`src/rtl/npc_pc_pkg.sv`:
```
// rtl/npc_pc_pkg.sv - shared CPU definitions for next-PC selection
package npc_pc_pkg;

  typedef enum logic [2:0] {
    BR_NONE = 3'd0,
    BR_BEQ  = 3'd1,
    BR_BNE  = 3'd2,
    BR_BLEZ = 3'd3,
    BR_BGTZ = 3'd4,
    BR_BLTZ = 3'd5,
    BR_BGEZ = 3'd6,
    BR_RSV  = 3'd7
  } br_type_e;

  typedef enum logic [1:0] {
    J_NONE = 2'd0,
    J_J    = 2'd1,
    J_JR   = 2'd2,
    J_RSV  = 2'd3
  } j_type_e;

  localparam logic [31:0] RESET_PC_DEF = 32'h0000_3000;
  localparam logic [31:0] EXC_VEC_DEF  = 32'h0000_4180;
  localparam logic [31:0] ADDR_LO      = 32'h0000_3000;
  localparam logic [31:0] ADDR_HI      = 32'h0000_4ffc;

  // Reserved encoding 7 decodes as "no branch"
  function automatic logic is_branch(input logic [2:0] t);
    return (t != BR_NONE) && (t != BR_RSV);
  endfunction

endpackage

```
`src/rtl/npc_pc_br_cond.sv`:
```
// rtl/npc_pc_br_cond.sv - branch condition and jump decode for the ID instruction
module br_cond
  import npc_pc_pkg::*;
(
  input  logic [2:0] br_type,
  input  logic [1:0] j_type,
  input  logic       beq,
  input  logic       greater0,
  input  logic       less0,
  input  logic       equal0,
  output logic       br_hit,
  output logic       jmp
);

  always_comb begin
    br_hit = 1'b0;
    case (br_type)
      BR_BEQ:  br_hit = beq;
      BR_BNE:  br_hit = ~beq;
      BR_BLEZ: br_hit = less0 | equal0;
      BR_BGTZ: br_hit = greater0;
      BR_BLTZ: br_hit = less0;
      BR_BGEZ: br_hit = ~less0;
      default: br_hit = 1'b0;
    endcase
  end

  assign jmp = (j_type == J_J) || (j_type == J_JR);

endmodule

```
`src/rtl/npc_pc.sv`:
```
// rtl/npc_pc.sv - fetch PC register and next-PC mux; NPC_BRANCH_STATS_EN adds branch counters
module npc_pc
  import npc_pc_pkg::*;
#(
  parameter logic [31:0] RESET_PC = RESET_PC_DEF,
  parameter logic [31:0] EXC_VEC  = EXC_VEC_DEF
) (
  input  logic        clk,
  input  logic        reset,
  input  logic        stall,
  input  logic [2:0]  br_type,
  input  logic        beq,
  input  logic        greater0,
  input  logic        less0,
  input  logic        equal0,
  input  logic [1:0]  j_type,
  input  logic [25:0] instr_index,
  input  logic [31:0] jr_target,
  input  logic [15:0] imm16,
  input  logic [31:0] pc4_id,
  input  logic        exc_req,
  input  logic        eret_req,
  input  logic [31:0] epc,
  output logic [31:0] pc,
  output logic [31:0] pc4,
  output logic        taken,
  output logic        bd,
`ifdef NPC_BRANCH_STATS_EN
  output logic        adel,
  output logic [31:0] br_cnt,
  output logic [31:0] br_taken_cnt
`else
  output logic        adel
`endif
);

  logic        br_hit;
  logic        jmp;
  logic [31:0] br_target;
  logic [31:0] j_target;
  logic [31:0] redirect;
  logic [31:0] next_pc;

  br_cond u_br_cond (
    .br_type  (br_type),
    .j_type   (j_type),
    .beq      (beq),
    .greater0 (greater0),
    .less0    (less0),
    .equal0   (equal0),
    .br_hit   (br_hit),
    .jmp      (jmp)
  );

  assign taken     = (br_hit | jmp) & ~stall;
  assign br_target = pc4_id + {{14{imm16[15]}}, imm16, 2'b00};
  assign j_target  = {pc4_id[31:28], instr_index, 2'b00};

  // A jump overrides any branch encoding that happens to share the cycle
  always_comb begin
    redirect = br_target;
    if (j_type == J_J)
      redirect = j_target;
    else if (j_type == J_JR)
      redirect = jr_target;
  end

  always_comb begin
    next_pc = pc4;
    if (exc_req)
      next_pc = EXC_VEC;
    else if (eret_req)
      next_pc = epc;
    else if (stall)
      next_pc = pc;
    else if (taken)
      next_pc = redirect;
  end

  assign pc4  = pc + 32'd4;
  assign adel = (pc[1:0] != 2'b00) || (pc < ADDR_LO) || (pc > ADDR_HI);

  always_ff @(posedge clk or negedge reset) begin
    if (!reset) begin
      pc <= RESET_PC;
      bd <= 1'b0;
    end else begin
      pc <= next_pc;
      if (exc_req || eret_req)
        bd <= 1'b0;
      else if (!stall)
        bd <= is_branch(br_type) | jmp;
    end
  end

`ifdef NPC_BRANCH_STATS_EN
  logic br_count_en;

  assign br_count_en = ~stall & ~exc_req & is_branch(br_type);

  always_ff @(posedge clk or negedge reset) begin
    if (!reset) begin
      br_cnt       <= 32'd0;
      br_taken_cnt <= 32'd0;
    end else if (br_count_en) begin
      br_cnt <= br_cnt + 32'd1;
      if (br_hit)
        br_taken_cnt <= br_taken_cnt + 32'd1;
    end
  end
`endif

endmodule

```
`config.mk`:
```
export PLATFORM = ihp-sg13g2
export DESIGN_NAME = npc_pc
export DESIGN_NICKNAME = d
export VERILOG_FILES = /design/src/rtl/npc_pc_pkg.sv /design/src/rtl/npc_pc_br_cond.sv /design/src/rtl/npc_pc.sv
export SDC_FILE = /design/constraint.sdc
export NUM_CORES = 1
export LEC_CHECK = 0
export BUFFER_PORTS_ARGS = -buffer_cell sg13g2_buf_2
export CAP_MARGIN = 20
export CORE_AREA = 18 18 119 221
export CTS_BUF_LIST = sg13g2_buf_8
export CTS_CLUSTER_SIZE = 7
export DETAILED_ROUTE_END_ITERATION = 7
export DIE_AREA = 0 0 137 239
export PLACE_DENSITY = 0.69
export SYNTH_ARGS = -nofsm -noshare
export SYNTH_HDL_FRONTEND = slang
export SYNTH_SLANG_ARGS = --single-unit
```
`constraint.sdc`:
```
create_clock -name clk -period 3.6 [get_ports clk]
set_clock_uncertainty 0.2 [all_clocks]
set_input_delay 0.36 -clock clk [delete_from_list [all_inputs] [get_ports clk]]
set_output_delay 0.36 -clock clk [all_outputs]
set_load 0.01 [all_outputs]
```
==> results.tsv, run 1 <==
stage	metric	value	unit
power	pwr-share-clk	0.235	
drt	dr_wl_metal3	12.6	mm
global_route	antenna_found_initial	0	
synthesis	synth.area.top_cells	dfrbpq_1 18%, xnor2_1 9.4%, o21ai_1 7.8%	
finish	instances_no_fill	967	
synthesis	ys_ff_latch	33	
clock_tree	insertion_delay	0.18	ns
power	power.leakage	619	nW
place	dp.cells	951	
drt	drcViolationCount	0	
timing	rsz0062_at_grt	false	
drt	drt-metal2-wl	14.6	mm
worst_setup_path	cp_max_fo	7	
die	start_util	0.439	
power	p_sw	0.409	mW
clock_tree	clk_path_buf_depth	2	
power	pwr-share-seq	0.418	
global_route	grt_pass1_wl	43.0	mm
finish	layout_common_cells	218 x buf_2, 77 x nor2_1, 76 x o21ai_1	
place	dp_hpwl	24.6	mm
drt	avgViaCountPerCell	6.42	
die	die_w	137	um
global_route	grt_overflow	0	
worst_setup_path	crit_arrival	2.48	ns
job	drv_cap	0	
drt	drt_wl_total	29.1	mm
clock_tree	cts_tree	built	
clock_tree	postCtsSetupRepairBufs	0	
power	ir_worst_vdd	1.72	mV
timing	fin_crit_sh	0.845	
worst_setup_path	required	3.04	ns
worst_setup_path	path_buf_inv	1	
timing	worstMarginPinSlew	0.467	ns
power	switching_share	0.307	
drt	wl_metal4	1.88	mm
clock_tree	ctsResizeCount	0	
drt	drt_iter0_markers	450	
timing	whs	0.133	ns
synthesis	yosysSeqAreaShare	0.183	
timing	setup_viol	0	
synthesis	yosys_warnings	1	
die	num_rows	53	
timing	finalSetupTns	0	ns
timing	finalHoldViolCount	0	
die	boundaryPins	219	
global_route	grt_util_all_layers	0.119	
worst_setup_path	cp-end-kind	primary output	
die	fp.dieH	239	um
synthesis	synth_top_area_cell	dfrbpq_1	
global_route	grt_pass1_vias	6013	
clock_tree	cts.htree.levels	3	
clock_tree	cts_buffers	9	
global_route	grt_max_degree	9	
power	power.density	124	nW/um^2
power	p_int	0.920	mW
timing	drv_slew	0	
synthesis	synth_fp_nets	906	
finish	antenna_cells	0	
drt	vias	6206	
die	nWellTaps	0	
finish	nNetsFinal	1114	
synthesis	synth_cells	754	
worst_setup_path	path_delay_family	simple AND/OR/NAND/NOR gates	
clock_tree	cts.sinks	33	
worst_setup_path	cp_cell_sequence	and4_1 -> nand4_1 -> nor4_2 -> and4_2 -> nand3_1 -> nor2_2 -> and4_2 -> nand3_1 -> xnor2_1 -> buf_2	
outcome	status	complete, no violations	
timing	period_needed	3.04	ns
timing	drv_fanout	0	
finish	mostFrequentLayoutCell	buf_2	
min_path	hold_class	register to register	
worst_setup_path	cpMaxStageDelayCell	nand4_1	
synthesis	synthFlopType	dfrbpq_1	
die	die-area	32700	um^2
drt	detail-route-antenna-nets	0	
timing	maxSlewHeadroom	0.814	
worst_setup_path	startpoint_type	register	
clock_tree	cts.clk_slew.worst_paths	0.03	ns
synthesis	yosysTopAreaCellShare	0.183	
drt	wl_per_cell	30.0	um
place	gp_congestion	0.579	
timing	max_freq	329	MHz
finish	area_delta_synth_final	21.6	%
worst_setup_path	max_stage_delay	0.36	ns
drt	firstDrtPassIters	4	
place	io_buffers	218	
die	core_area	20100	um^2
power	p_comb_frac	0.347	
clock_tree	cts_hold_buf	0	
finish	drive_gt1_frac	0.242	
synthesis	yosysUniqueCellTypes	35	
synthesis	syn-cell-area	8820	um^2
synthesis	avgSynthCellArea	11.7	um^2
clock_tree	cts-root-buf	buf_8	
worst_setup_path	path_class	register to primary output	
==> worst reg2reg max path, stage delays in order (launching register included) <==
cell	delay (ns)
dfrbpq_1	0.24
and4_1	0.28
nand4_1	0.36
nor4_2	0.29
and4_2	0.26
nand3_1	0.15
nor2_2	0.13
and4_2	0.25
nand3_1	0.11
xnor2_1	0.14
o21ai_1	0.12
o21ai_1	0.07
==> registers in the layout (all words and copies together), names as in the netlist <==
register	cells
bd	1
pc	32
==> routing by layer <==
layer | vias up | part of all wire | global-route usage
Metal1 | 3070 | - | -
Metal2 | 2872 | 0.50 | 0.309
Metal3 | 260 | 0.43 | 0.174
Metal4 | 4 | 0.065 | 0.00989
Metal5 | - | 0.0011 | 0
==> final timing paths <==
check,start,endpoint,slack (ns),depth (start not counted)
worst min register to register,bd,bd,0.13,2
worst max-delay path,pc[3],pc4[31],0.56,10
worst max register to register,pc[3],pc[31],0.88,11
min in group asynchronous,reset,pc[21],0.24,1
max in group asynchronous,reset,pc[0],2.19,4
worst min-delay path,bd,bd,0.13,2
==> synthesized netlist by cell type (all sizes together) (16+ instances only) <==
library cell / instances
nand3: 42
a21oi: 60
and2: 16
nor3: 25
inv: 39
nor2: 78
a21o: 22
nand2: 64
a22oi: 31
dfrbpq: 33
xnor2: 57
o21ai: 76
mux2: 26
a221oi: 22
buf: 69
==> power groups by stage <==
| stage | clock network [mW] | registers, mW | logic, mW |
|---|---|---|---|
| after floorplan | 0 | 0.555 | 0.281 |
| after global placement | 0 | 0.559 | 0.456 |
| after global routing | 0.332 | 0.559 | 0.507 |
| after CTS | 0.313 | 0.556 | 0.460 |
| final | 0.313 | 0.556 | 0.461 |
| after detailed placement | 0 | 0.559 | 0.458 |
==> final cells by class <==
class | instances | area (um^2)
fill | 1299 | 9370
sequential | 33 | 1620
multi-input combinational | 612 | 6320
timing repair buffer | 267 | 2330
inverter | 39 | 212
clock buffer | 9 | 212
clock inverter | 7 | 38.1
==> per-stage QoR <==
stage / setup slack [ns] / power, mW / instance area [um^2] / util
2_1_floorplan: 1.11 / 0.836 / 8820 / -
3_3_place_gp: 0.837 / 1.01 / 10500 / 0.521
3_5_place_dp: 0.767 / 1.02 / 10500 / 0.521
4_1_cts: 0.562 / 1.33 / 10700 / 0.534
5_1_grt: 0.347 / 1.40 / 10700 / 0.534
6_report: 0.557 / 1.33 / 10700 / 0.534
==> cells by family (layout without fill, tap and decap cells) <==
| logic type | after synthesis | count (layout) | synth area share |
|---|---|---|---|
| xor gates and xnor gates | 71 | 71 | 0.117 |
| DFF | 33 | 33 | 0.183 |
| and+or+nand+nor | 304 | 304 | 0.300 |
| muxes | 26 | 26 | 0.0535 |
| AOI/OAI and AO/OA | 211 | 211 | 0.246 |
| buffers and inverters | 109 | 322 | 0.101 |
Power figures use the tool's default switching activity.
==> run 2: changes to the inputs <==
Clock period 3.6 ns to 3.1 ns, I/O delays scaled along.
==> run 2 against run 1 <==
  * Wire length is 0.98% lower
  * Clock power is 13% higher
  * Critical endpoint unchanged
  * Via count is 1.2% lower
  * Largest power group unchanged
  * Critical path type unchanged
  * Hold slack worse by 0.011 ns
  * Highest routed layer is now Metal4
==> results.tsv, run 2 (synthesis results as in run 1) <==
stage	metric	value	unit
outcome	status	complete, no violations	
place	dp_hpwl	24.5	mm
clock_tree	insertion_delay	0.17	ns
drt	drt_wl_total	28.8	mm
finish	largest_reg_flops	32	
die	die-area	32700	um^2
worst_setup_path	crit_arrival	2.36	ns
die	start_util	0.439	
power	power.density	143	nW/um^2
worst_setup_path	cp-end-kind	primary output	
worst_setup_path	cp_max_fo	7	
finish	mostFrequentLayoutCell	buf_2	
drt	drt-metal2-wl	14.7	mm
drt	wl_metal4	1.80	mm
finish	nNetsFinal	1118	
drt	vias	6133	
place	io_buffers	218	
die	core_area	20100	um^2
clock_tree	clk_path_buf_depth	2	
timing	finalSetupTns	0	ns
finish	instances_no_fill	971	
drt	firstDrtPassIters	4	
timing	setup_viol	0	
worst_setup_path	critPathLaunch	pc[3]	
drt	avgViaCountPerCell	6.32	
timing	worstMarginPinSlew	0.448	ns
timing	drv_fanout	0	
drt	detail-route-antenna-nets	0	
global_route	grt_overflow	0	
power	pwr-share-clk	0.231	
power	p_sw	0.468	mW
clock_tree	cts.clk_slew.worst_paths	0.03	ns
die	boundaryPins	219	
drt	dr_wl_metal3	12.3	mm
finish	antenna_cells	0	
die	die_w	137	um
worst_setup_path	rr_startpoint	pc[3]	
die	fp.dieH	239	um
finish	finish.utilization	0.536	
drt	drcViolationCount	0	
global_route	grt_util_all_layers	0.117	
clock_tree	cts_buffers	9	
clock_tree	cts.htree.levels	3	
timing	period_needed	2.87	ns
finish	area_delta_synth_final	22.0	%
timing	max_freq	349	MHz
finish	fin_area	10800	um^2
min_path	hold_class	input pin to register	
drt	drt_iter0_markers	450	
die	nWellTaps	0	
power	switching_share	0.304	
timing	fin_crit_sh	0.925	
drt	wl_per_cell	29.6	um
clock_tree	cts-root-buf	buf_8	
global_route	antenna_found_initial	0	
power	pwr-share-seq	0.419	
global_route	grt_max_degree	9	
power	p_total	1.54	mW
finish	layout_common_cells	218 x buf_2, 77 x nor2_1, 76 x o21ai_1	
power	ir_worst_vdd	3.02	mV
power	power.leakage	616	nW
worst_setup_path	startpoint_type	register	
die	num_rows	53	
place	dp.cells	954	
power	p_int	1.07	mW
worst_setup_path	required	2.59	ns
finish	largest_register	pc	
finish	reg_top3	pc x32, bd x1	
timing	finalHoldViolCount	0	
clock_tree	cts.sinks	33	
global_route	grt_pass1_wl	42.3	mm
job	drv_cap	0	
place	place_area	10500	um^2
global_route	grt_pass1_vias	5906	
place	gp_congestion	0.582	
power	p_comb_frac	0.350	
timing	maxSlewHeadroom	0.821	
clock_tree	cts_tree	built	
clock_tree	cts_hold_buf	0	
finish	drive_gt1_frac	0.242	
min_path	min_from	epc[16]	
timing	rsz0062_at_grt	false	
timing	drv_slew	0	
worst_setup_path	path_class	register to primary output	
## run 2: changes by cell type in the layout (fill, tap and decap cells not counted), sizes merged
cell  previous run  this run
buf            276       280
## run 2: routing by layer
| layer | track usage | share of wire |
|---|---|---|
| Metal4 | 0.00438 | 0.062 |
| Metal3 | 0.168 | 0.43 |
| Metal2 | 0.313 | 0.51 |
| Metal5 | 0 | 0 |
## run 2: what timing repair did
| action | in CTS | in global routing |
|---|---|---|
| setup endpoints to repair | 0 | 2 |
| setup buffers | 0 | 1 |
| gates resized for setup | 0 | 0 |
## run 2: layout make-up
class                      count  area, um^2
clock buffer                   9         212
clock inverter                 7        38.1
multi-input combinational    612        6320
timing repair buffer         271        2370
sequential                    33        1620
fill                        1310        9330
inverter                      39         212
## run 2: through the flow
step	setup slack (ns)	hold WS (ns)
after CTS	0.108	0.107
after global placement	0.383	0.115
final	0.233	0.122
after detailed placement	0.315	0.120
after global routing	0.0774	0.111
after floorplan	0.662	0.114
## run 2: worst paths after layout
check                           to  slack [ns]  depth (start not counted)
max                        pc4[31]        0.23                         11
min                         pc[16]        0.12                          3
max reg2reg                 pc[31]        0.53                         12
min reg2reg                  pc[7]        0.14                          2
max in group asynchronous    pc[8]        1.93                          4
min in group asynchronous   pc[16]        0.16                          1
## run 2: critical path, stage by stage (launching register included)
cell	delay, ns
dfrbpq_1	0.24
and4_1	0.28
nand4_1	0.18
buf_4	0.13
nor4_2	0.22
and4_2	0.27
nand3_1	0.15
nor2_2	0.15
and4_2	0.24
nand3_1	0.10
xnor2_1	0.13
buf_2	0.11
## run 2: power groups by stage
stage                     clock (mW)  combinational (mW)  sequential, mW
after floorplan                    0               0.326           0.645
after global placement             0               0.532           0.648
after detailed placement           0               0.534           0.649
after CTS                      0.357               0.536           0.644
after global routing           0.374               0.590           0.649
final                          0.355               0.538           0.645
